<file path="src/rtl/instruction_fetch_unit_if.sv">
// rtl/instruction_fetch_unit_if.sv - fetch-unit bundle: decode handshake, redirect and instruction memory port
interface instruction_fetch_unit_if #(
   parameter int ADDR_WIDTH = 8,
   parameter int CNT_WIDTH  = 16
);
   logic                  stall;
   logic                  redirect_valid;
   logic [ADDR_WIDTH-1:0] redirect_target;
   logic [ADDR_WIDTH-1:0] imem_addr;
   logic [31:0]           imem_data;
   logic                  if_valid;
   logic [31:0]           if_instr;
   logic [ADDR_WIDTH-1:0] if_pc;
   logic [ADDR_WIDTH-1:0] if_pc_plus4;
   logic                  misalign_err;
   logic [CNT_WIDTH-1:0]  fetch_count;

   modport master (
      input  stall, redirect_valid, redirect_target, imem_data,
      output imem_addr, if_valid, if_instr, if_pc, if_pc_plus4, misalign_err, fetch_count
   );

   modport slave (
      output stall, redirect_valid, redirect_target, imem_data,
      input  imem_addr, if_valid, if_instr, if_pc, if_pc_plus4, misalign_err, fetch_count
   );
endinterface

</file>
<file path="src/rtl/instruction_fetch_unit.sv">
// rtl/instruction_fetch_unit.sv - PC owner and fetch-to-decode handshake for a 1-cycle registered instruction memory
module instruction_fetch_unit #(
   parameter int                    ADDR_WIDTH = 8,
   parameter logic [ADDR_WIDTH-1:0] RESET_PC   = '0,
   parameter int                    CNT_WIDTH  = 16
) (
   input logic                      clock,
   input logic                      reset,
   instruction_fetch_unit_if.master bus
);
   localparam logic [ADDR_WIDTH-1:0] PC_STEP = ADDR_WIDTH'(4);

   logic [ADDR_WIDTH-1:0] pc;
   logic [ADDR_WIDTH-1:0] req_pc;
   logic [ADDR_WIDTH-1:0] tgt;
   logic                  req_valid;
   logic                  hold;
   logic                  accept;
   logic                  misalign_err;
   logic [CNT_WIDTH-1:0]  fetch_count;

   assign tgt    = {bus.redirect_target[ADDR_WIDTH-1:2], 2'b00};
   assign hold   = bus.stall && req_valid;
   assign accept = req_valid && !bus.stall && !bus.redirect_valid;

   // Re-reading req_pc while held keeps imem_data stable for decode.
   always_comb begin
      bus.imem_addr = pc;
      if (bus.redirect_valid) begin
         bus.imem_addr = tgt;
      end else if (hold) begin
         bus.imem_addr = req_pc;
      end
   end

   always_ff @(posedge clock) begin
      if (reset) begin
         pc           <= RESET_PC;
         req_pc       <= RESET_PC;
         req_valid    <= 1'b0;
         fetch_count  <= '0;
         misalign_err <= 1'b0;
      end else begin
         misalign_err <= bus.redirect_valid && (bus.redirect_target[1:0] != 2'b00);
         if (accept) begin
            fetch_count <= fetch_count + 1'b1;
         end
         if (bus.redirect_valid) begin
            req_pc    <= tgt;
            req_valid <= 1'b1;
            pc        <= tgt + PC_STEP;
         end else if (!hold) begin
            req_pc    <= pc;
            req_valid <= 1'b1;
            pc        <= pc + PC_STEP;
         end
      end
   end

   assign bus.if_valid     = req_valid;
   assign bus.if_pc        = req_pc;
   assign bus.if_pc_plus4  = req_pc + PC_STEP;
   assign bus.if_instr     = req_valid ? bus.imem_data : 32'h0;
   assign bus.misalign_err = misalign_err;
   assign bus.fetch_count  = fetch_count;
endmodule
</file>
<file path="src/flat_wrapper.sv">
// flat-port wrapper written by rule: the top's interface ports become plain ports
module instruction_fetch_unit_flat 
#(
   parameter int                    ADDR_WIDTH = 8,
   parameter logic [ADDR_WIDTH-1:0] RESET_PC   = '0,
   parameter int                    CNT_WIDTH  = 16
)
  (clock, reset, bus_stall, bus_redirect_valid, bus_redirect_target, bus_imem_data, bus_imem_addr, bus_if_valid, bus_if_instr, bus_if_pc, bus_if_pc_plus4, bus_misalign_err, bus_fetch_count);
  instruction_fetch_unit_if #(.ADDR_WIDTH(ADDR_WIDTH), .CNT_WIDTH(CNT_WIDTH)) bus_i ();
  input logic clock;
  input logic reset;
  input wire logic [$bits(bus_i.stall)-1:0] bus_stall;
  input wire logic [$bits(bus_i.redirect_valid)-1:0] bus_redirect_valid;
  input wire logic [$bits(bus_i.redirect_target)-1:0] bus_redirect_target;
  input wire logic [$bits(bus_i.imem_data)-1:0] bus_imem_data;
  output wire logic [$bits(bus_i.imem_addr)-1:0] bus_imem_addr;
  output wire logic [$bits(bus_i.if_valid)-1:0] bus_if_valid;
  output wire logic [$bits(bus_i.if_instr)-1:0] bus_if_instr;
  output wire logic [$bits(bus_i.if_pc)-1:0] bus_if_pc;
  output wire logic [$bits(bus_i.if_pc_plus4)-1:0] bus_if_pc_plus4;
  output wire logic [$bits(bus_i.misalign_err)-1:0] bus_misalign_err;
  output wire logic [$bits(bus_i.fetch_count)-1:0] bus_fetch_count;
  assign bus_i.stall = bus_stall;
  assign bus_i.redirect_valid = bus_redirect_valid;
  assign bus_i.redirect_target = bus_redirect_target;
  assign bus_i.imem_data = bus_imem_data;
  assign bus_imem_addr = bus_i.imem_addr;
  assign bus_if_valid = bus_i.if_valid;
  assign bus_if_instr = bus_i.if_instr;
  assign bus_if_pc = bus_i.if_pc;
  assign bus_if_pc_plus4 = bus_i.if_pc_plus4;
  assign bus_misalign_err = bus_i.misalign_err;
  assign bus_fetch_count = bus_i.fetch_count;
  instruction_fetch_unit #(.ADDR_WIDTH(ADDR_WIDTH), .RESET_PC(RESET_PC), .CNT_WIDTH(CNT_WIDTH)) u_core (.clock(clock), .reset(reset), .bus(bus_i));
endmodule
</file>
<file path="config.mk">
export PLATFORM = ihp-sg13g2
export DESIGN_NAME = instruction_fetch_unit_flat
export DESIGN_NICKNAME = d
export VERILOG_FILES = /design/src/rtl/instruction_fetch_unit_if.sv /design/src/rtl/instruction_fetch_unit.sv /design/src/flat_wrapper.sv
export SDC_FILE = /design/constraint.sdc
export NUM_CORES = 1
export LEC_CHECK = 0
export BUFFER_PORTS_ARGS = -buffer_cell sg13g2_buf_1
export CORE_ASPECT_RATIO = 0.6
export CORE_UTILIZATION = 50
export CTS_CLUSTER_SIZE = 8
export DETAILED_ROUTE_END_ITERATION = 10
export PLACE_DENSITY = 0.87
export SLEW_MARGIN = 20
export SYNTH_ARGS = -nofsm -noshare
export SYNTH_HDL_FRONTEND = slang
export SYNTH_SLANG_ARGS = --single-unit
</file>
<file path="constraint.sdc">
create_clock -name clock -period 3.1 [get_ports clock]
set_input_delay 0 -clock clock [delete_from_list [all_inputs] [get_ports clock]]
set_output_delay 0 -clock clock [all_outputs]
set_load 0.01 [all_outputs]
</file>
<file path="ihp-sg13g2_excerpts/config.mk">
# Some lines of ihp-sg13g2/config.mk
# A value set with ?= is a default, which the design's own settings replace.
export DONT_USE_CELLS += \
sg13g2_lgcp_1 \
sg13g2_sighold \
sg13g2_slgcp_1 \
sg13g2_dfrbp_2
export CORE_MARGIN ?= 17.5
export PLACE_DENSITY ?= 0.65
export MIN_ROUTING_LAYER    ?= Metal2
export MAX_ROUTING_LAYER    ?= Metal5
</file>
<file path="ihp-sg13g2_excerpts/tech.lef">
# Some lines of ihp-sg13g2/lef/sg13g2_tech.lef
LAYER Metal2
  TYPE ROUTING ;
  DIRECTION VERTICAL ;
  PITCH 0.48 ;
  WIDTH 0.20 ;
END Metal2
LAYER Metal3
  TYPE ROUTING ;
  DIRECTION HORIZONTAL ;
  PITCH 0.42 ;
  WIDTH 0.20 ;
END Metal3
LAYER Metal4
  TYPE ROUTING ;
  DIRECTION VERTICAL ;
  PITCH 0.48 ;
  WIDTH 0.20 ;
END Metal4
LAYER Metal5
  TYPE ROUTING ;
  DIRECTION HORIZONTAL ;
  PITCH 0.42 ;
  WIDTH 0.20 ;
END Metal5
# Some lines of ihp-sg13g2/lef/sg13g2_stdcell.lef
SITE CoreSite
  CLASS CORE ;
  SIZE 0.48 BY 3.78 ;
END CoreSite
</file>
<file path="ihp-sg13g2_excerpts/setRC.tcl">
# Some lines of ihp-sg13g2/setRC.tcl
# kohm/um and pF/um, for estimates until the routed wires are extracted.
set_layer_rc -layer Metal2 -resistance 2.53519E-03 -capacitance 1.69121E-04
set_layer_rc -layer Metal3 -resistance 1.54329E-03 -capacitance 1.82832E-04
set_layer_rc -layer Metal4 -resistance 6.31424E-04 -capacitance 1.66454E-04
set_layer_rc -layer Metal5 -resistance 6.84051E-04 -capacitance 8.57431E-05
set_wire_rc -signal -resistance 2.07259E-03 -capacitance 1.73072E-04
set_wire_rc -clock -resistance 2.48603E-03 -capacitance 1.44812E-04
</file>
<file path="ihp-sg13g2_excerpts/cells.lib">
/* Excerpt of the cell library that the flow read, with its values unchanged. It holds, for a
   selection of cell families, the type with the most total area after synthesis (run 1). Some cells
   of the worst setup path after layout (run 1) are included. Delay tables are given for some arcs
   of that path. Everything else is left out. */
/* ihp-sg13g2/lib/sg13g2_stdcell_typ_1p20V_25C.lib */
library (sg13g2_stdcell_typ_1p20V_25C) {
  delay_model : table_lookup;
  capacitive_load_unit (1,pf);
  leakage_power_unit : "1pW";
  time_unit : "1ns";
  voltage_unit : "1V";
  nom_temperature : 25;
  nom_voltage : 1.2;
  operating_conditions (sg13g2_stdcell_typ_1p20V_25C) {
    process : 1;
    temperature : 25;
    voltage : 1.2;
  }
  lu_table_template (TIMING_DELAY_7x7ds1) {
    variable_1 : input_net_transition;
    variable_2 : total_output_net_capacitance;
  }
  cell (sg13g2_a21oi_1) {
    area : 9.072;
    pin (Y) {
      direction : "output";
      function : "!((A1*A2)+B1)";
      max_capacitance : 0.3;
      timing () {
        related_pin : "A2";
        timing_sense : negative_unate;
        timing_type : combinational;
        cell_rise (TIMING_DELAY_7x7ds1) {
          index_1 ("0.0186, 0.0966, 0.174, 0.3294, 0.6408, 1.263, 2.5074");
          index_2 ("0.001, 0.0234, 0.039, 0.0648, 0.108, 0.18, 0.3");
          values ( \
            "0.0549455, 0.186451, 0.276798, 0.42621, 0.675843, 1.09195, 1.7847", \
            "0.0831245, 0.219637, 0.310125, 0.459486, 0.709508, 1.12567, 1.81979", \
            "0.100136, 0.247476, 0.338835, 0.488364, 0.738427, 1.15533, 1.84734", \
            "0.12236, 0.296557, 0.393826, 0.546295, 0.796906, 1.21322, 1.90683", \
            "0.149599, 0.375366, 0.487611, 0.654506, 0.914106, 1.33362, 2.02739", \
            "0.180584, 0.486707, 0.627909, 0.826543, 1.11728, 1.56075, 2.26428", \
            "0.221985, 0.635455, 0.826465, 1.08257, 1.43728, 1.94731, 2.70578" \
          );
        }
      }
    }
    pin (A1) {
      direction : "input";
      capacitance : 0.00301392;
    }
    pin (A2) {
      direction : "input";
      capacitance : 0.00304949;
    }
    pin (B1) {
      direction : "input";
      capacitance : 0.00287829;
    }
  }
  cell (sg13g2_and2_1) {
    area : 9.072;
    cell_leakage_power : 137.61;
    pin (X) {
      direction : "output";
      function : "(A*B)";
      max_capacitance : 0.3;
    }
    pin (A) {
      direction : "input";
      capacitance : 0.00254256;
    }
    pin (B) {
      direction : "input";
      capacitance : 0.00253612;
    }
  }
  cell (sg13g2_dfrbpq_1) {
    area : 48.9888;
    cell_leakage_power : 510.516;
    pin (Q) {
      direction : "output";
      function : "IQ";
      max_capacitance : 0.3;
      timing () {
        related_pin : "CLK";
        timing_sense : non_unate;
        timing_type : rising_edge;
        cell_rise (TIMING_DELAY_7x7ds1) {
          index_1 ("0.0186, 0.0966, 0.174, 0.3294, 0.6408, 1.263, 2.5074");
          index_2 ("0.001, 0.0234, 0.039, 0.0648, 0.108, 0.18, 0.3");
          values ( \
            "0.156312, 0.221556, 0.264872, 0.336742, 0.456284, 0.655461, 0.98727", \
            "0.193883, 0.259702, 0.303134, 0.374646, 0.494267, 0.693571, 1.02603", \
            "0.219552, 0.28525, 0.328671, 0.400172, 0.519756, 0.718981, 1.05283", \
            "0.258003, 0.323679, 0.367198, 0.438686, 0.558207, 0.75734, 1.0894", \
            "0.313349, 0.378983, 0.422406, 0.494019, 0.613563, 0.812697, 1.14462", \
            "0.389671, 0.455303, 0.498808, 0.570266, 0.689911, 0.889149, 1.22102", \
            "0.492522, 0.55849, 0.601935, 0.673454, 0.793027, 0.992345, 1.32417" \
          );
        }
      }
    }
    pin (CLK) {
      direction : "input";
      capacitance : 0.00276968;
    }
    pin (D) {
      direction : "input";
      capacitance : 0.00141962;
    }
    pin (RESET_B) {
      direction : "input";
      capacitance : 0.00508666;
    }
    ff (IQ,IQN) {
      clear : "RESET_B'";
      clocked_on : "CLK";
      next_state : "D";
    }
  }
  cell (sg13g2_mux2_1) {
    area : 18.144;
    cell_leakage_power : 246.339;
    pin (X) {
      direction : "output";
      function : "(!S*A0)+(S*A1)";
      max_capacitance : 0.3;
    }
    pin (A0) {
      direction : "input";
      capacitance : 0.00278055;
    }
    pin (A1) {
      direction : "input";
      capacitance : 0.00288461;
    }
    pin (S) {
      direction : "input";
      capacitance : 0.00505031;
    }
  }
  cell (sg13g2_nand4_1) {
    area : 10.8864;
    pin (Y) {
      direction : "output";
      function : "!(A*B*C*D)";
      max_capacitance : 0.3;
      timing () {
        related_pin : "D";
        timing_sense : negative_unate;
        timing_type : combinational;
        cell_fall (TIMING_DELAY_7x7ds1) {
          index_1 ("0.0186, 0.0966, 0.174, 0.3294, 0.6408, 1.263, 2.5074");
          index_2 ("0.001, 0.0234, 0.039, 0.0648, 0.108, 0.18, 0.3");
          values ( \
            "0.0829563, 0.26089, 0.383439, 0.585524, 0.924268, 1.4886, 2.429", \
            "0.108794, 0.289985, 0.412895, 0.615797, 0.954387, 1.51909, 2.45905", \
            "0.1265, 0.313436, 0.436884, 0.639755, 0.978807, 1.54337, 2.48389", \
            "0.15249, 0.354015, 0.480567, 0.684932, 1.02435, 1.58912, 2.53059", \
            "0.187634, 0.422377, 0.557601, 0.77073, 1.11463, 1.68012, 2.62139", \
            "0.228723, 0.531543, 0.685669, 0.918641, 1.28188, 1.86062, 2.80524", \
            "0.284925, 0.693449, 0.885356, 1.15815, 1.56272, 2.18255, 3.1595" \
          );
        }
      }
    }
    pin (A) {
      direction : "input";
      capacitance : 0.00287103;
    }
    pin (B) {
      direction : "input";
      capacitance : 0.00301034;
    }
    pin (C) {
      direction : "input";
      capacitance : 0.00302907;
    }
    pin (D) {
      direction : "input";
      capacitance : 0.00299934;
    }
  }
}
</file>
# Word level (Yosys, flattened, before mapping)
# Cells that the tools add are included.
# word_totals
regBits,34
# classes
n_addsub,4
eq_ne,1
n_mux,7
reduce_logical,7
# op_table
op,count
two-way mux 32 bit,1
two-way mux 8 bit,4
"adder 8 x 3 -> 8 bit, second input constant",3
"adder 16 x 1 -> 16 bit, second input constant",1
logical AND 1 bit,4
logical NOT 1 bit,2
two-way mux 1 bit,2
"inequality test 2 bit, second input constant",1
nonzero test 2 bit,1

# Depth between registers and ports, before layout
# Gate-level depths: netlist (run 1).
# depth
depth_word,3
ltp_mapped,7

# Worst setup path after synthesis (run 1)
# OpenSTA, ideal clock, no wires.
# synth_timing
kind,flip-flop to flip-flop
startpoint,"register u_core.req_valid, in the netlist u_core.bus.if_valid"
endpoint,"register u_core.fetch_count[15], in the netlist u_core.bus.fetch_count[15]"
arrival_ns,0.944
required_time_ns,2.978
slack_ns,2.034
path_stages_with_launch,7
path_buffers,2
cell_sequence,dfrbpq_1 -> buf_8 -> and2_1 -> buf_8 -> nand4_1 -> nor3_1 -> mux2_1
# synth_between
elab_chain_cells,2
# synth_rtl
item,line_no,text
from (decl),instruction_fetch_unit.sv:16,logic req_valid;
from (signal assigned),instruction_fetch_unit.sv:40,req_valid <= 1'b0;
from (signal assigned),instruction_fetch_unit.sv:50,req_valid <= 1'b1;
from (signal assigned),instruction_fetch_unit.sv:54,req_valid <= 1'b1;
logical AND 1 bit (2 in a row),instruction_fetch_unit.sv:24,assign accept = req_valid && !bus.stall && !bus.redirect_valid;
to (signal assigned),instruction_fetch_unit.sv:46,fetch_count <= fetch_count + 1'b1;
to (decl),instruction_fetch_unit.sv:20,logic [CNT_WIDTH-1:0] fetch_count;
# Every way passes these cells.
# A chain may end at the register's enable or synchronous reset.

# Worst setup path in the final report (run 1)
# layout_timing
startpoint,"register u_core.fetch_count[3], in the netlist u_core.bus.fetch_count[3]"
endpoint,"register u_core.fetch_count[11], in the netlist u_core.bus.fetch_count[11]"
# layout_between
elab_chain_cells,1
# layout_rtl
item,line_no
adder 16 x 1 -> 16 bit,instruction_fetch_unit.sv:46
# Every way passes these cells.

# The excerpt's cells in the synthesized netlist (run 1)
# synth_cell_usage
lib_cell,count,area_um2
dfrbpq_1,32,1567.6
and2_1,48,435.5
mux2_1,15,272.2
nand4_1,10,108.9
a21oi_1,8,72.6
types not in the excerpt (24),131,1257.3
total,244,3714.0

# Worst setup path after layout (run 1), arc by arc
# Extracted parasitics: loads include the wires, and delays are computed at the effective capacitance, not at the whole load.
# layout_launch
kind,flip-flop to flip-flop
launch_clk_at_ns,0.2148
# layout_path_arcs
lib_cell,arc,edge_in_out,input_wire_delay_ns,in_slew_ns,fanout,load_cap_pF,arc_delay_ns
dfrbpq_1,CLK->Q,rise->rise,0.0000,0.0378,4,0.0192,0.2184
and4_1,C->X,rise->rise,0.0001,0.0853,4,0.0213,0.2353
nand4_1,D->Y,rise->fall,0.0003,0.1097,7,0.0324,0.3646
or3_1,B->X,fall->fall,0.0006,0.3755,1,0.0039,0.2263
a21oi_1,A2->Y,fall->rise,0.0000,0.0434,1,0.0053,0.0895
# layout_path_end
arrival_ns,1.3500
required_time_ns,3.1812
slack_ns,1.8312

==> results.yml, run 1 <==
timing:
  period_minus_slack_ns: 1.269
  final.setup.tns_ns: 0
  maxSlewHeadroom_pct: 85.02
  max_freq_ghz: 0.7881
  timing.hold.ws_ns: 0.07609
  rsz0062_at_grt: "false"
  slew_violations: 0
  fin_skew_ns: 0.004903
  tightest_slew_ns: 0.3755
  setup_violations: 0
  finalCritPeriodShare_pct: 40.93
  drv_fanout: 0
  final-hold-violation-count: 0
die:
  initial_core_util_pct: 52.13
  core-area_sq_mm: 0.007125
  die_area_sq_mm: 0.01488
  die_h_microns: 101.8
  chipWidth_microns: 146.3
  n_tap_cell: 0
  ioPinCount: 118
  row_count: 17
route:
  routedWlPerCell_microns: 22.24
  remaining_drc_errors: 0
  viasPerCell: 4.926
  drtIter0Drc: 74
  first_pass_iters: 4
  dr_total_vias: 1990
  antenna_left: 0
  routed_wirelength_microns: 8984
worst_hold_path:
  hp-class: "input port to flip-flop"
  hold_path_depth: 3
flow_run:
  maxCapViolCount: 0
setup_path:
  crit_fanout: 7
  setup.worst_path.end_class: "flip-flop"
  reg2regPathDepth: 4
  crit_arrival_ns: 1.35
  worstSetupPathType: "flip-flop to flip-flop"
  setup.worst_path.start_class: "flip-flop"
  worstPathRequired_ns: 3.18
grt:
  antenna_found_initial: 0
  grt_pass1_vias: 2094
  overflow: 0
  grt_pass1_wl_microns: 14060
  grt_usage_pct: 8.293
  grt_max_degree: 9
clock_tree:
  clock_path_buffers: 2
  tritoncts: "built"
  cts_max_level: 3
  clkTransAtPathRegs_ns: 0.04
  cts_hold_buf: 2
  root_buffer: "buf_4"
  clk_latency_ns: 0.22
  cts_sinks: 32
  post_cts_resized: 0
  postCtsSetupBuffers: 0
  cts_buffers: 9
synth:
  ys.flop_type: "dfrbpq_1"
  synth_warnings: 1
  synth.most_common_cell: "and2_1"
  avgSynthCellArea_sq_um: 15.22
  ys_ff_latch: 32
  synth_commonest_cells: "48 x and2_1, 32 x dfrbpq_1, 21 x nor2_1"
  synth_cell_types: 29
  synth_area_leaders: "dfrbpq_1 42%, and2_1 12%, mux2_1 7.3%"
  ys_seq_area_share_pct: 42.21
  synth_area_sq_mm: 0.003714
  yosys.area.top_type: "dfrbpq_1"
  synth_top_area_share_pct: 42.21
  synth_cells: 244
finish:
  design_area_sq_mm: 0.004921
  nFillCells: 364
  area_delta_synth_final_pct: 32.49
  nNetsFinal: 450
  drive_above_1_share_pct: 2.723
  final_util_pct: 69.06
  antenna_cells: 0
pwr:
  power_density_mw_per_mm2: 182.7
  p_total_uw: 899.1
  ir_drop_v: 0.002144
  leakage_uw: 0.1614
placed_design:
  place.gp.congestion: 0.5596
  io_buffer_count: 117
  placed_area_sq_mm: 0.004757
  hpwl_microns: 7662
outcome:
  status: "completed"
critical path, cell delays in order, from the launching register on:
cell	delay (ns)
dfrbpq_1	0.22
and4_1	0.24
nand4_1	0.36
or3_1	0.23
a21oi_1	0.09
through the flow:
step | std cells | worst slack, ns
2_1_floorplan | 275 | 2.034
3_3_place_gp | 393 | 1.934
3_5_place_dp | 393 | 1.851
4_1_cts | 404 | 1.849
5_1_grt | 404 | 1.756
6_report | 404 | 1.831
cell type report:
type                       instances  area, sq um  share of cell area [%]
inverter                          10        54.43                   1.106
sequential                        32         1568                   31.86
multi-input combinational        186         1938                   39.38
clock buffer                       9        130.6                   2.655
tie                               32        232.2                   4.720
timing repair buffer             135        997.9                   20.28
layout by cell type (no fill, tap or decap), drive strengths merged, types with 9 or more instances in the layout:
cell    count
o21ai      10
nand4      10
inv        10
xor2       10
and2       48
tiehi      32
dfrbpq     32
nand2      12
mux2       15
nand3      12
buf       142
nor3        9
nor2       22
routing by layer:
| layer | part of all wire, % | vias to the layer above | wire length (microns) | global-route usage (%) |
|---|---|---|---|---|
| Metal5 | 0 | - | 0 | 0 |
| Metal1 | - | 1128 | - | - |
| Metal4 | 0.82 | 0 | 74 | 0 |
| Metal2 | 48 | 842 | 4291 | 19.05 |
| Metal3 | 51 | 20 | 4618 | 14.61 |
report_power, final:
part / switching [uW] / internal (uW)
clock network: 93.8 / 106
logic: 64.7 / 52.8
registers: 9.20 / 573
total: 168 / 731
flip-flops by register name, indices dropped and copies added, names as in the netlist:
name / cells
u_core.pc: 6
u_core.bus.misalign_err: 1
u_core.bus.fetch_count: 16
u_core.bus.if_valid: 1
u_core.bus.if_pc: 8
path summary, 6_finish.rpt:
| path | start | end | slack, ns |
|---|---|---|---|
| hold reg to reg | u_core.bus.fetch_count[4] | u_core.bus.fetch_count[4] | 0.35 |
| setup / recovery | u_core.bus.fetch_count[3] | u_core.bus.fetch_count[11] | 1.83 |
| setup reg to reg | u_core.bus.fetch_count[3] | u_core.bus.fetch_count[11] | 1.83 |
| hold / removal | bus_redirect_valid | u_core.bus.misalign_err | 0.08 |
cells by family after synthesis:
| logic type | after synthesis | synth area share, % |
|---|---|---|
| AOI/OAI and AO/OA | 21 | 5.422 |
| xor gates and xnor gates | 18 | 7.035 |
| buffers and inverters | 25 | 5.423 |
| DFF | 32 | 42.21 |
| muxes | 15 | 7.328 |
| other | 1 | 0.1954 |
| and+or+nand+nor | 132 | 32.39 |
(Power assumes the default switching activity.)
==> run 2, diff against run 1 <==
CORE_UTILIZATION = 43   (was 50)
PLACE_DENSITY = 0.79   (was 0.87)
clock period = 1.1 ns   (was 3.1 ns; I/O delays follow)
==> results.yml, run 2 (synthesized netlist as in run 1, its figures left out) <==
timing:
  setup_violations: 0
  period_minus_slack_ns: 1.054
  drv_fanout: 0
  tightest_slew_ns: 0.2732
  final.setup.tns_ns: 0
  maxSlewHeadroom_pct: 89.11
  fin_skew_ns: 0.006402
  timing.hold.ws_ns: 0.07576
  slew_violations: 0
  final-hold-violation-count: 0
  finalCritPeriodShare_pct: 95.82
  rsz0062_at_grt: "true"
  max_freq_ghz: 0.9487
grt:
  grt_pass1_vias: 2133
  overflow: 0
  grt_pass1_wl_microns: 13910
  antenna_found_initial: 0
  grt_max_degree: 9
  grt_usage_pct: 7.505
placed_design:
  hpwl_microns: 7690
  io_buffer_count: 117
  placed_area_sq_mm: 0.004823
  place.gp.congestion: 0.5284
finish:
  drive_above_1_share_pct: 5.238
  antenna_cells: 0
  nNetsFinal: 466
  largest_reg_flops: 16
  design_area_sq_mm: 0.005073
  layout_common_cells: "141 x buf_1, 47 x and2_1, 32 x dfrbpq_1, 32 x tiehi, 21 x nor2_1"
  top_register: "u_core.bus.fetch_count"
  area_delta_synth_final_pct: 36.59
  layout_commonest_cell: "buf_1"
pwr:
  ir_drop_v: 0.009555
  leakage_uw: 0.2132
  power_density_mw_per_mm2: 503.8
  p_total_uw: 2556
flow_run:
  maxCapViolCount: 0
clock_tree:
  root_buffer: "buf_4"
  clock_path_buffers: 2
  clkTransAtPathRegs_ns: 0.04
  cts_max_level: 3
  tritoncts: "built"
  cts_buffers: 9
  cts_sinks: 32
  clk_latency_ns: 0.22
setup_path:
  setup.worst_path.end_class: "flip-flop"
  crit_arrival_ns: 1.16
  worstPathRequired_ns: 1.20
  setup.worst_path.start_class: "flip-flop"
  crit_fanout: 4
  worstSetupPathType: "flip-flop to flip-flop"
route:
  wl_metal2_microns: 4136
  dr_wl_metal4_microns: 191
  first_pass_iters: 4
  routed_wirelength_microns: 9363
  routedWlPerCell_microns: 22.29
  remaining_drc_errors: 0
  drtIter0Drc: 54
  viasPerCell: 4.990
  dr_wl_metal3_microns: 5035
  antenna_left: 0
  dr_total_vias: 2096
worst_hold_path:
  hp-class: "input port to flip-flop"
die:
  n_tap_cell: 0
  core-area_sq_mm: 0.008132
  row_count: 18
  chipWidth_microns: 155.0
  die_h_microns: 107.0
  die_area_sq_mm: 0.01658
  initial_core_util_pct: 45.67
  ioPinCount: 118
outcome:
  status: "completed"
==> run 2: cell count changes in the layout (fill, tap and decap cells not counted), sizes merged <==
| cell | previous run | this run |
|---|---|---|
| buf | 142 | 158 |
==> run 2: report_power, final <==
part / switching [uW] / internal [uW]
sequential: 25.1 / 1610
combinational: 184 / 159
clock: 276 / 299
==> run 2: critical path, stage by stage (launching register included) <==
cell and delay, ns:
dfrbpq_1 0.19, and4_2 0.22, nand4_1 0.18, nor3_1 0.17
mux2_1 0.19
==> run 2: final cells by class <==
| cell class | count | area [sq um] |
|---|---|---|
| fillers | 455 | 3059 |
| tie cells | 32 | 232.2 |
| multi-input cells | 186 | 1945 |
| clock buffers | 9 | 130.6 |
| inverters | 10 | 54.43 |
| repair buffers | 151 | 1143 |
| flip-flops and latches | 32 | 1568 |
==> run 2: layer usage <==
metal | up-vias | GRT usage, % | part of all wire, %
Metal2 | 892 | 15.94 | 44
Metal1 | 1161 | - | -
Metal3 | 43 | 14.21 | 54
Metal5 | - | 0 | 0
Metal4 | 0 | 0.02899 | 2.0
==> run 2: through the flow <==
step	worst slack, ns	cells	util [%]
floorplan	0.03390	275	-
global placement	0.06465	402	59.30
detailed placement	0.03602	402	59.30
CTS	0.01302	413	61.42
global route	-0.02303	420	62.38
finish	0.04595	420	62.38
==> run 2: worst paths after layout <==
| kind | startpoint | endpoint | slack, ns | cells past startpoint |
|---|---|---|---|---|
| setup / recovery | u_core.bus.fetch_count[3] | u_core.bus.fetch_count[14] | 0.05 | 4 |
| hold / removal | bus_redirect_target[2] | u_core.pc[2] | 0.08 | 3 |
| setup reg to reg | u_core.bus.fetch_count[3] | u_core.bus.fetch_count[14] | 0.05 | 4 |
| hold reg to reg | u_core.bus.fetch_count[13] | u_core.bus.fetch_count[13] | 0.34 | 2 |
==> run 2: timing repair <==
item                                   in CTS  in global routing
pin swaps                                   0                  7
setup buffers                               0                  7
hold buffers                                2                  0
setup endpoints to repair                   4                 27
endpoints found under the hold margin       1                  0
gates cloned                                0                  0
gates resized for setup                     4                  8
==> run 3, diff against run 2 <==
ABC_AREA = 1   (was default)
CORE_MARGIN = 24   (was default)
CORE_UTILIZATION = 42   (was 43)
SKIP_CTS_REPAIR_TIMING = 1   (was default)
==> results.yml, run 3 <==
clock_tree:
  clkTransAtPathRegs_ns: 0.05
  cts_max_level: 3
  cts_sinks: 32
  clock_path_buffers: 2
  cts_buffers: 9
  root_buffer: "buf_4"
  tritoncts: "built"
  clk_latency_ns: 0.23
timing:
  final-hold-violation-count: 0
  final.setup.tns_ns: -1.558
  timing.hold.ws_ns: 0.07360
  setup_violations: 15
  tightest_slew_ns: 0.2185
  max_freq_ghz: 0.7579
  fin_skew_ns: 0.008751
  setup_slack_ns: -0.2195
  drv_fanout: 0
  finalCritPeriodShare_pct: 120.0
  rsz0062_at_grt: "true"
  period_minus_slack_ns: 1.319
  slew_violations: 0
  maxSlewHeadroom_pct: 91.28
finish:
  antenna_cells: 0
  nFillCells: 398
  nNetsFinal: 526
  drive_above_1_share_pct: 10.68
  layout_common_cells: "170 x buf_1, 59 x inv_1, 50 x nand2_1"
  multi_input_area_sq_mm: 0.001506
  layout_commonest_cell: "buf_1"
  ff_latch_area_sq_mm: 0.001580
  largest_reg_flops: 16
  top_register: "u_core.bus.fetch_count"
  design_area_sq_mm: 0.005200
  area_delta_synth_final_pct: 50.76
placed_design:
  place.gp.congestion: 0.6116
  io_buffer_count: 117
  hpwl_microns: 8635
  placed_area_sq_mm: 0.004777
route:
  routedWlPerCell_microns: 21.38
  antenna_left: 0
  remaining_drc_errors: 0
  first_pass_iters: 4
  drtIter0Drc: 71
  routed_wirelength_microns: 10410
  viasPerCell: 4.536
  dr_total_vias: 2209
setup_path:
  setup.worst_path.end_class: "flip-flop"
  crit_top_cell: "nand2_2"
  setup.worst_path.start_class: "flip-flop"
  cp_slowest_cell: "dfrbpq_2"
  slowest_delay_ns: 0.19
  crit_path_cell_trace: "nand3_1, nor2_2, nand2_2, nor3_2, nand2_2, nor2_2, nand2_2, nor3_2, buf_1, nand4_1, nand2_1, nor2_1"
  crit_fanout: 3
  worstSetupPathType: "flip-flop to flip-flop"
  crit_arrival_ns: 1.43
  crit_path_start: "u_core.bus.if_valid"
  worstPathRequired_ns: 1.21
  r2r-start: "u_core.bus.if_valid"
grt:
  grt_max_degree: 9
  grt_pass1_vias: 2189
  grt_pass1_wl_microns: 14490
  grt_usage_pct: 6.693
  antenna_found_initial: 0
  overflow: 0
die:
  chipWidth_microns: 165.0
  n_tap_cell: 0
  die_area_sq_mm: 0.01950
  ioPinCount: 118
  die_h_microns: 118.2
  core-area_sq_mm: 0.007495
  initial_core_util_pct: 46.02
  row_count: 17
worst_hold_path:
  hold_start: "bus_redirect_target[4]"
  hp-class: "input port to flip-flop"
pwr:
  power_density_mw_per_mm2: 509.1
  ir_drop_v: 0.01089
  leakage_uw: 0.1651
synth:
  ys_seq_area_share_pct: 45.45
  synth.most_common_cell: "inv_1"
  synth_warnings: 1
  ys_ff_latch: 32
  yosys.area.top_type: "dfrbpq_1"
  synth_area_sq_mm: 0.003449
  synth_cells: 274
  synth_area_leaders: "dfrbpq_1 45%, nand2_1 11%, inv_1 9.9%"
  synth_commonest_cells: "63 x inv_1, 51 x nand2_1, 36 x nor2_1"
  ys.flop_type: "dfrbpq_1"
  avgSynthCellArea_sq_um: 12.59
  synth_top_area_share_pct: 45.45
  synth_cell_types: 24
flow_run:
  maxCapViolCount: 0
outcome:
  status: "complete, but fails checks"
  violations: "negative setup slack"
## run 3: changes by cell type in the layout (fill, tap and decap cells not counted), moves of 7 or more
cell	change
dfrbpq_1	-7
nor3_1	+14
inv_1	+49
mux2_1	-15
nand3_1	-8
dfrbpq_2	+7
and2_1	-45
xor2_1	-8
buf_1	+29
nand4_1	-7
nor2_1	+13
o21ai_1	-8
nor3_2	+11
nand2_1	+39
## run 3: cell type report
cell class,instances,area share [%]
timing repair buffer,176,25.75
multi-input combinational,167,28.96
clock buffer,16,3.489
inverter,64,6.943
tie,32,4.466
sequential,32,30.39
## run 3: cells by family (layout without fill, tap and decap cells)
group | count (synthesis) | in the layout | synth area share, %
buf+inv | 74 | 256 | 12.84
xor+xnor | 5 | 5 | 2.104
compound gates | 19 | 19 | 5.259
other cells | 1 | 32 | 0.2104
simple gates | 143 | 143 | 34.14
flops | 32 | 32 | 45.45
## run 3: path summary, 6_finish.rpt
check / to / slack, ns / cells past startpoint
min: u_core.bus.if_pc[4] / 0.07 / 5
max: u_core.bus.fetch_count[14] / -0.22 / 12
min reg2reg: u_core.bus.if_pc[1] / 0.30 / 2
max reg2reg: u_core.bus.fetch_count[14] / -0.22 / 12
## run 3: worst max-delay path: cells and delay by family, from the launching register on
kind          cells  cell delay, ns
simple gates     11            0.92
buf+inv           1            0.09
flops             1            0.19
## run 3: report_power, final
part,switching (uW),internal (uW)
clock,299,370
combinational,200,139
sequential,19.1,1620
## run 3: metrics by stage
step	util [%]	setup WS (ns)	power (uW)	instances
3_3_place_gp	63.74	-0.1283	1964	458
5_1_grt	69.38	-0.3479	2757	487
4_1_cts	66.16	-0.2080	2636	474
6_report	69.38	-0.2195	2648	487
3_5_place_dp	63.74	-0.1921	1972	458
2_1_floorplan	-	-0.2713	1813	305
## run 3: layer usage
metal	GRT usage, %	wire length [microns]	vias to the layer above
Metal5	0	0	-
Metal3	12.66	5550	19
Metal1	-	-	1236
Metal4	0	121	0
Metal2	14.21	4740	954
